--- src/rtl/ripple_count_sampler.sv ---
// Samples an asynchronous ripple counter through a 2-flop synchronizer and a settle filter,
// and emits valid/ready records of (value, delta, wrap). Optional wrap counter: RCS_WRAP_TOTAL_EN.
module ripple_count_sampler #(
  parameter int unsigned WIDTH  = 4,
  parameter int unsigned SETTLE = 2
) (
  input  logic             clk,
  input  logic             reset,
  input  logic [WIDTH-1:0] count_in,
  input  logic             out_ready,
  output logic             out_valid,
  output logic [WIDTH-1:0] out_count,
  output logic [WIDTH-1:0] out_delta,
  output logic             out_wrap,
  output logic [7:0]       drop_cnt,
  output logic [7:0]       wrap_total
);

  localparam logic [3:0] STAB_MAX = 4'(SETTLE - 1);

  typedef enum logic {IDLE, HOLD} state_t;

  logic [WIDTH-1:0] r_s1;
  logic [WIDTH-1:0] r_s2;
  logic [WIDTH-1:0] r_cand;
  logic [3:0]       r_stab;
  logic [WIDTH-1:0] r_last;
  state_t           r_state;
  logic             r_valid;
  logic [WIDTH-1:0] r_count;
  logic [WIDTH-1:0] r_delta;
  logic             r_wrap;
  logic [7:0]       r_drop;

  logic             w_accept;
  logic [WIDTH-1:0] w_delta;
  logic             w_wrap;

  // A value is accepted once it has been seen SETTLE times in a row and differs from the last one.
  assign w_accept = (r_stab == STAB_MAX) && (r_cand != r_last);
  assign w_delta  = r_cand - r_last;
  assign w_wrap   = (r_cand < r_last);

  always_ff @(posedge clk or negedge reset) begin
    if (!reset) begin
      r_s1   <= '0;
      r_s2   <= '0;
      r_cand <= '0;
      r_stab <= '0;
      r_last <= '0;
    end else begin
      r_s1 <= count_in;
      r_s2 <= r_s1;
      if (r_s2 != r_cand) begin
        r_cand <= r_s2;
        r_stab <= '0;
      end else if (r_stab != STAB_MAX) begin
        r_stab <= r_stab + 4'd1;
      end
      if (w_accept) begin
        r_last <= r_cand;
      end
    end
  end

  always_ff @(posedge clk or negedge reset) begin
    if (!reset) begin
      r_state <= IDLE;
      r_valid <= 1'b0;
      r_count <= '0;
      r_delta <= '0;
      r_wrap  <= 1'b0;
      r_drop  <= '0;
    end else begin
      case (r_state)
        IDLE: begin
          if (w_accept) begin
            r_count <= r_cand;
            r_delta <= w_delta;
            r_wrap  <= w_wrap;
            r_state <= HOLD;
            r_valid <= 1'b1;
          end
        end
        HOLD: begin
          if (w_accept) begin
            if (out_ready) begin
              r_count <= r_cand;
              r_delta <= w_delta;
              r_wrap  <= w_wrap;
            end else if (r_drop != 8'hFF) begin
              r_drop <= r_drop + 8'd1;
            end
          end else if (out_ready) begin
            r_state <= IDLE;
            r_valid <= 1'b0;
          end
        end
        default: begin
          r_state <= IDLE;
          r_valid <= 1'b0;
        end
      endcase
    end
  end

`ifdef RCS_WRAP_TOTAL_EN
  logic [7:0] r_wtot;

  // Counts every wrapping accept, including ones lost to backpressure.
  always_ff @(posedge clk or negedge reset) begin
    if (!reset) begin
      r_wtot <= '0;
    end else if (w_accept && w_wrap && (r_wtot != 8'hFF)) begin
      r_wtot <= r_wtot + 8'd1;
    end
  end

  assign wrap_total = r_wtot;
`else
  assign wrap_total = '0;
`endif

  assign out_valid = r_valid;
  assign out_count = r_count;
  assign out_delta = r_delta;
  assign out_wrap  = r_wrap;
  assign drop_cnt  = r_drop;

endmodule

--- config.mk ---
export PLATFORM = asap7
export DESIGN_NAME = ripple_count_sampler
export DESIGN_NICKNAME = d
export VERILOG_FILES = /design/src/rtl/ripple_count_sampler.sv
export SDC_FILE = /design/constraint.sdc
export NUM_CORES = 1
export LEC_CHECK = 0
export ABC_CLOCK_PERIOD_IN_PS = 1220
export BUFFER_PORTS_ARGS = -buffer_cell BUFx2_ASAP7_75t_R
export CORE_UTILIZATION = 30
export CORNER = WC
export CTS_CLUSTER_DIAMETER = 50
export DETAILED_ROUTE_END_ITERATION = 8
export PLACE_DENSITY = 0.55
export SLEW_MARGIN = 20
export SYNTH_ARGS = -nofsm -noshare
export SYNTH_HDL_FRONTEND = slang
export SYNTH_SLANG_ARGS = --single-unit
--- constraint.sdc ---
# times in ps, capacitances in fF
create_clock -name clk -period 1220 [get_ports clk]
set_clock_uncertainty 15 [all_clocks]
set_input_delay 305 -clock clk [delete_from_list [all_inputs] [get_ports clk]]
set_output_delay 305 -clock clk [all_outputs]
set_load 5 [all_outputs]
# == Word-level counts from Yosys, hierarchy flattened ==
# Index checks and enable logic that the tools add are counted.
# word_totals
reg_bits,39
inputBits,7
output_inout_bits,26
wordCells,53
# op_classes
add_sub_neg,3
magnitude_cmp,1
n_eq_ne,9
muxes,22
n_bitwise,2
reduce_logical,5
# ops
cell,count
$mux W4,8
$pmux W4 S2,2
$mux W1,9
$add A8 B1 Y8 const B,1
$ne A4 B4 Y1,2
$ne A8 B8 Y1 const B,1
$ne A2 B2 Y1 const B,3
$pmux W1 S2,3
$reduce_and A3 Y1,2
$add A4 B1 Y4 const B,1
$eq A4 B1 Y1 const B,1
$lt A4 B4 Y1,1
$ne A4 B1 Y1 const B,1
$reduce_and A4 Y1,1
$sub A4 B4 Y4,1
$ne A2 B1 Y1 const B,1
$not A1 Y1,2
$reduce_bool A2 Y1,1
$logic_and A1 B1 Y1,1

# == Logic depth before layout (Yosys ltp) ==
# Gate-level depths: netlist of run 1.
# logic_depth
word_depth,4
mapped_depth,7
depth_no_buf,7

# == Least setup slack after synthesis of run 1 ==
# No wires, ideal clock.
# synth_path
kind,input-to-reg
start,input out_ready
end,register r_drop[5] (netlist: drop_cnt[5])
setup_ps,39.4
t_arrival_ps,530.9
t_required_ps,1165.6
setup_slack_ps,634.7
stages,6
path_buffers,1
cell_sequence,OR2x2 > INVx1 > AND4x2 > BUFx3 > AND3x1 > XNOR2x1
# synth_between
elab_chain_len,2
# synth_lines
element,line_no,source
"start, declared",10,"input logic out_ready,"
$not A1 Y1 (no source line),--,
$reduce_and A4 Y1 (no source line),--,
"end signal, assigned",92,r_drop <= r_drop + 8'd1;
"end, declared",33,logic [7:0] r_drop;
# Every way passes these cells.
# A chain may end at the register's enable or synchronous reset.

# == Worst setup path in the final report of run 1 ==
# layout_path
start,register r_drop[0] (netlist: drop_cnt[0])
end,output drop_cnt[0]
# layout_rtl
element,line_no,source
"end, declared",15,"output logic [7:0] drop_cnt,"
# No word-level cell between the ends.

==> flow_metrics.env, run 1 <==
export IMPL_worst_setup_path_start_kind="flip-flop"
export IMPL_drive_above_1_share=0.282
export IMPL_syn_inst=177
export IMPL_dieArea_um2=135
export IMPL_pwr_share_clk=0.188
export IMPL_fin_cells=311
export IMPL_finalNetCount=249
export IMPL_overflow=0
export IMPL_wl_um=392
export IMPL_firstDrtPassIters=2
export IMPL_path_clk_slew_ps=52
export IMPL_tightest_slew_ps=148
export IMPL_p_sw_w=0.0000333
export IMPL_hold_buffers=0
export IMPL_holdWs_ps=51.4
export IMPL_hold_viol_final=0
export IMPL_max_cap_violations=0
export IMPL_cts_buffer_depth=2
export IMPL_pin_count=33
export IMPL_setup_violations=0
export IMPL_ant_nets=0
export IMPL_maxSlewHeadroom=0.538
export IMPL_drt_iter0_drc=16
export IMPL_cts_buffers_inserted=5
export IMPL_core_area_um2=90.3
export IMPL_crit_path_max_fanout=4
export IMPL_p_leak_nw=286
export IMPL_grt_max_degree=17
export IMPL_syn_to_final_growth_pct=20.1
export IMPL_fillCellCount=496
export IMPL_cp_required_ps=900
export IMPL_switching_share=0.364
export IMPL_p_comb_frac=0.394
export IMPL_rows=35
export IMPL_dp_cells=304
export IMPL_end_kind="output port"
export IMPL_cts_root_buffer="BUFx2"
export IMPL_grt_use_total=0.0381
export IMPL_worstPathArrival_ps=289
export IMPL_ys_seq_elements=39
export IMPL_cts_tree="done"
export IMPL_cts_sinks=39
export IMPL_dpl_hpwl_um=305
export IMPL_vias=1524
export IMPL_hp_class="flip-flop to flip-flop"
export IMPL_power_density_nw_per_um2=2740
export IMPL_grt_pass1_vias=1510
export IMPL_ir_worst_vdd_mv=0.817
export IMPL_initial_core_util=0.308
export IMPL_status="complete, no violations"
export IMPL_post_route_drc_count=0
export IMPL_wl_per_cell_um=1.26
export IMPL_synth_area_per_cell_um2=0.157
export IMPL_path_cells="INVx1 > BUFx2"
export IMPL_clkLatencyLatePin_ps=78
export IMPL_power_frac_seq=0.418
export IMPL_htreeDepth=2
export IMPL_worst_path_max_delay_cell="DFFASRHQNx1"
export IMPL_max_stage_delay_ps=123
export IMPL_antenna_cells=0
export IMPL_layout_min_cycle_time_ps=609
export IMPL_ys_warn_count=1
export IMPL_drv_slew=0
export IMPL_synthArstFlopShare=1.00
export IMPL_synth_cell_type_count=35
export IMPL_portBuffers=24
export IMPL_grt_first_pass_wirelength_um=663
export IMPL_ys_flop_type="DFFASRHQNx1"
export IMPL_fin_crit_sh=0.499
export IMPL_total_power_w=0.0000914
export IMPL_rsz0062_at_grt="no"
export IMPL_gp_congestion=0.516
export IMPL_ys_seq_area_frac=0.532
export IMPL_die_x_um=11.6
export IMPL_cts_setup_buffers=0
export IMPL_power_internal_w=0.0000578
export IMPL_viasPerCell=4.90
export IMPL_fmax_mhz=1640
export IMPL_netlist_area_um2=27.8
export IMPL_tns_ps=0
export IMPL_cts_resized=0
export IMPL_die_y_um=11.6
export IMPL_path_class="flip-flop to output port"
-- flip-flops by register name, summed over array words and instances, names as in the netlist --
signal     count
out_count      4
r_state        1
out_delta      4
drop_cnt       8
r_cand         4
r_last         4
r_s1           4
out_wrap       1
out_valid      1
r_s2           4
r_stab         4
-- routing by layer --
metal  wire (µm)  vias up  track usage
M1             -      610            -
M2           169      833       0.0864
M3           171       64       0.0663
M4            37       17       0.0231
M5            14        0       0.0138
M6             0        0            0
M7             0        -            0
-- critical path: cells and delay by family (launching register included) --
kind                   cells  cell delay, ps
buffers and inverters      2              87
DFF                        1             123
-- cell families (layout without fill, tap and decap cells) --
family          after synthesis  count (layout)  synth area share
buf+inv                      51              70             0.106
flops                        39              39             0.532
simple gates                 39              39             0.138
compound gates               28              28             0.113
xor+xnor                     16              16            0.0954
fa+ha+maj                     2               2            0.0121
other cells                   2              47           0.00315
-- cells in the final DEF (no fill, tap or decap), drive strengths merged, types with 8 or more instances in the layout --
| cell | n |
|---|---|
| AO21 | 9 |
| DFFASRHQN | 39 |
| TIELO | 8 |
| INV | 37 |
| AND3 | 9 |
| XNOR2 | 10 |
| TIEHI | 39 |
| AND2 | 9 |
| BUF | 33 |
-- worst paths after layout --
kind | start | endpoint | slack (ps) | cells past startpoint
worst min register to register | r_s1[2] | r_s2[2] | 51 | 1
worst max-delay path | drop_cnt[0] | drop_cnt[0] | 611 | 2
min in group asynchronous | reset | drop_cnt[1] | 203 | 1
worst min-delay path | r_s1[2] | r_s2[2] | 51 | 1
max in group asynchronous | reset | out_delta[0] | 896 | 2
worst max register to register | r_stab[0] | drop_cnt[5] | 690 | 5
-- through the flow --
step	setup slack, ps	util	cell area [µm²]
after global routing	598	0.370	33.4
after floorplan	635	-	29.8
after CTS	608	0.370	33.4
after global placement	605	0.357	32.2
final	611	0.370	33.4
after detailed placement	603	0.361	32.6
-- final cells by class --
| cell class | instances | area, µm² | area share |
|---|---|---|---|
| Inverter | 37 | 1.62 | 0.0485 |
| Tie cell | 47 | 2.06 | 0.0616 |
| Timing Repair Buffer | 26 | 2.16 | 0.0646 |
| Clock buffer | 7 | 0.744 | 0.0223 |
| Sequential cell | 39 | 14.8 | 0.443 |
| Tap cell | 70 | 2.04 | 0.0611 |
| Multi-Input combinational cell | 85 | 9.99 | 0.299 |
-- synthesized netlist by cell type, types with 2 or more instances --
master | instances | area [µm²]
AND2x2 | 8 | 0.700
AND3x1 | 9 | 0.787
AND4x1 | 2 | 0.204
AO21x1 | 8 | 0.700
AOI21x1 | 7 | 0.816
BUFx2 | 9 | 0.656
BUFx6f | 4 | 0.583
DFFASRHQNx1 | 39 | 14.8
INVx1 | 37 | 1.62
NAND2x1 | 6 | 0.525
NOR2x1 | 3 | 0.262
OA21x2 | 7 | 0.714
OR3x1 | 3 | 0.262
OR4x1 | 2 | 0.204
XNOR2x1 | 4 | 0.700
XNOR2x2 | 6 | 0.962
XOR2x1 | 2 | 0.350
XOR2x2 | 4 | 0.642
-- power by group through the flow --
stage	Combinational, W	Sequential (W)	Clock (W)
finish	0.0000360	0.0000382	0.0000172
global route	0.0000380	0.0000387	0.0000186
CTS	0.0000365	0.0000383	0.0000177
detailed placement	0.0000364	0.0000391	0
global placement	0.0000359	0.0000390	0
floorplan	0.0000304	0.0000384	0
No activity file was read; power rests on OpenSTA's default activity.
==> run 2: changes to the inputs <==
ABC_AREA = 1   (was unset)
ABC_CLOCK_PERIOD_IN_PS = 540   (was 1220)
PLACE_DENSITY = 0.57   (was 0.55)
clock period = 540 ps   (was 1220 ps; I/O delays follow)
==> flow_metrics.env, run 2 <==
export IMPL_path_clk_slew_ps=59
export IMPL_ys_seq_elements=39
export IMPL_cts_buffers_inserted=5
export IMPL_core_area_um2=100
export IMPL_worst_path_max_delay_cell="DFFASRHQNx1"
export IMPL_synth_area_per_cell_um2=0.153
export IMPL_yosysTopAreaCellShare=0.483
export IMPL_pin_count=33
export IMPL_max_cap_violations=0
export IMPL_cts_setup_buffers=0
export IMPL_layout_min_cycle_time_ps=469
export IMPL_grt_pass1_vias=1703
export IMPL_path_cells="XOR2x1 > NOR2x1 > AOI21x1 > NAND2x2 > NAND2x1 > OAI21x1"
export IMPL_ys_warn_count=1
export IMPL_synthArstFlopShare=1.00
export IMPL_final_cell_mix="39 x DFFASRHQNx1, 39 x TIEHIx1, 32 x INVx1"
export IMPL_ir_worst_vdd_mv=1.71
export IMPL_die_y_um=12.1
export IMPL_antenna_cells=0
export IMPL_rsz0062_at_grt="no"
export IMPL_multi_input_area_um2=13.0
export IMPL_ys_seq_area_frac=0.483
export IMPL_dpl_hpwl_um=338
export IMPL_wl_um=425
export IMPL_initial_core_util=0.305
export IMPL_vias=1658
export IMPL_viasPerCell=4.83
export IMPL_worst_setup_path_start_kind="flip-flop"
export IMPL_drv_slew=0
export IMPL_setup_ws_ps=71.0
export IMPL_die_x_um=12.1
export IMPL_seq_area_um2=14.8
export IMPL_status="complete, no violations"
export IMPL_path_class="flip-flop to flip-flop"
export IMPL_tns_ps=0
export IMPL_place_ws_ps=80.1
export IMPL_grt_first_pass_wirelength_um=731
export IMPL_yosys_top_cells_area="DFFASRHQNx1 48%, NAND2x1 8.3%, XOR2x2 7.3%"
export IMPL_ys_flop_type="DFFASRHQNx1"
export IMPL_hold_buffers=0
export IMPL_post_route_drc_count=0
export IMPL_syn_to_final_growth_pct=19.5
export IMPL_worstPathArrival_ps=503
export IMPL_cts_tree="done"
export IMPL_cts_resized=0
export IMPL_gp_congestion=0.521
export IMPL_hold_viol_final=0
export IMPL_p_leak_nw=313
export IMPL_htreeDepth=2
export IMPL_cts_root_buffer="BUFx2"
export IMPL_cts_sinks=39
export IMPL_crit_path_max_fanout=18
export IMPL_finalNetCount=276
export IMPL_max_stage_delay_ps=138
export IMPL_ant_nets=0
export IMPL_fmax_mhz=2130
export IMPL_wl_per_cell_um=1.24
export IMPL_clkLatencyLatePin_ps=82
export IMPL_power_density_nw_per_um2=5940
export IMPL_ff2ff_path_depth=6
export IMPL_dieArea_um2=147
export IMPL_end_kind="flip-flop"
export IMPL_synth_cell_type_count=26
export IMPL_netlist_area_um2=30.6
export IMPL_fillCellCount=516
export IMPL_cp_required_ps=574
export IMPL_total_power_w=0.000217
export IMPL_maxSlewHeadroom=0.518
export IMPL_setup_violations=0
export IMPL_rows=37
export IMPL_yosysMostFrequentCell="DFFASRHQNx1"
export IMPL_portBuffers=24
export IMPL_grt_max_degree=19
export IMPL_holdPathStages=1
export IMPL_grt_use_total=0.0386
export IMPL_fin_crit_sh=0.868
export IMPL_tightest_slew_ps=154
export IMPL_drt_iter0_drc=21
export IMPL_syn_inst=200
export IMPL_largest_reg_flops=8
export IMPL_hp_class="input port to flip-flop"
export IMPL_overflow=0
export IMPL_cts_buffer_depth=2
export IMPL_drive_above_1_share=0.257
export IMPL_yosys_area_top_type="DFFASRHQNx1"
export IMPL_synth_commonest_cells="39 x DFFASRHQNx1, 32 x INVx1, 29 x NAND2x1, 14 x NOR2x1, 14 x XOR2x2"
export IMPL_firstDrtPassIters=2
## run 2: worst max-delay path, delay by kind of cell, from the launching register on
| family | cells | cell delay (ps) |
|---|---|---|
| flip-flops | 1 | 138 |
| XOR/XNOR | 1 | 64 |
| AO/OA/AOI/OAI | 2 | 61 |
| AND/OR/NAND/NOR | 3 | 153 |
## run 2: worst paths after layout
path                             startpoint           end  slack [ps]
max in group asynchronous             reset  out_count[0]         373
worst max register to register    r_cand[3]  out_count[1]          71
worst min register to register      r_s1[2]       r_s2[2]          51
worst min-delay path            count_in[3]       r_s1[3]          27
worst max-delay path              r_cand[3]  out_count[1]          71
min in group asynchronous             reset   drop_cnt[6]          34
## run 2: logic make-up after synthesis
family / Yosys count / synth area share
flops: 39 / 0.483
other cells: 2 / 0.00286
xor+xnor: 23 / 0.122
compound gates: 25 / 0.0857
simple gates: 63 / 0.212
fa+ha+maj: 1 / 0.00666
buf+inv: 47 / 0.0885
## run 2: metrics by stage
stage          utilization  cell area (µm²)  cells  hold slack, ps
3_5_place_dp         0.357             35.9    335            52.6
4_1_cts              0.365             36.6    343            23.3
5_1_grt              0.365             36.6    343            14.4
3_3_place_gp         0.354             35.5    333            52.6
2_1_floorplan            -             32.6    245            52.2
6_report             0.365             36.6    343            26.6
## run 2: layout make-up
cell class | instances | share of cell area
clock buffers | 6 | 0.0155
clock inverters | 2 | 0.00478
inverters | 36 | 0.0446
multi-input cells | 112 | 0.357
flip-flops and latches | 39 | 0.404
repair buffers | 27 | 0.0594
well taps | 74 | 0.0590
tie cells | 47 | 0.0562
## run 2: metal layers
| metal | up-vias | GRT usage | routed length [µm] |
|---|---|---|---|
| M1 | 672 | - | - |
| M7 | - | 0 | 0 |
| M6 | 0 | 0 | 0 |
| M5 | 0 | 0.0224 | 22 |
| M4 | 23 | 0.0149 | 31 |
| M3 | 66 | 0.0699 | 194 |
| M2 | 897 | 0.0847 | 176 |
## run 2: where the power goes
| part | internal (W) | total [W] | switching (W) |
|---|---|---|---|
| Sequential | 0.0000716 | 0.0000832 | 0.0000115 |
| Clock | 0.0000152 | 0.0000384 | 0.0000232 |
| Combinational | 0.0000410 | 0.0000958 | 0.0000546 |
| Total | 0.000128 | 0.000217 | 0.0000893 |
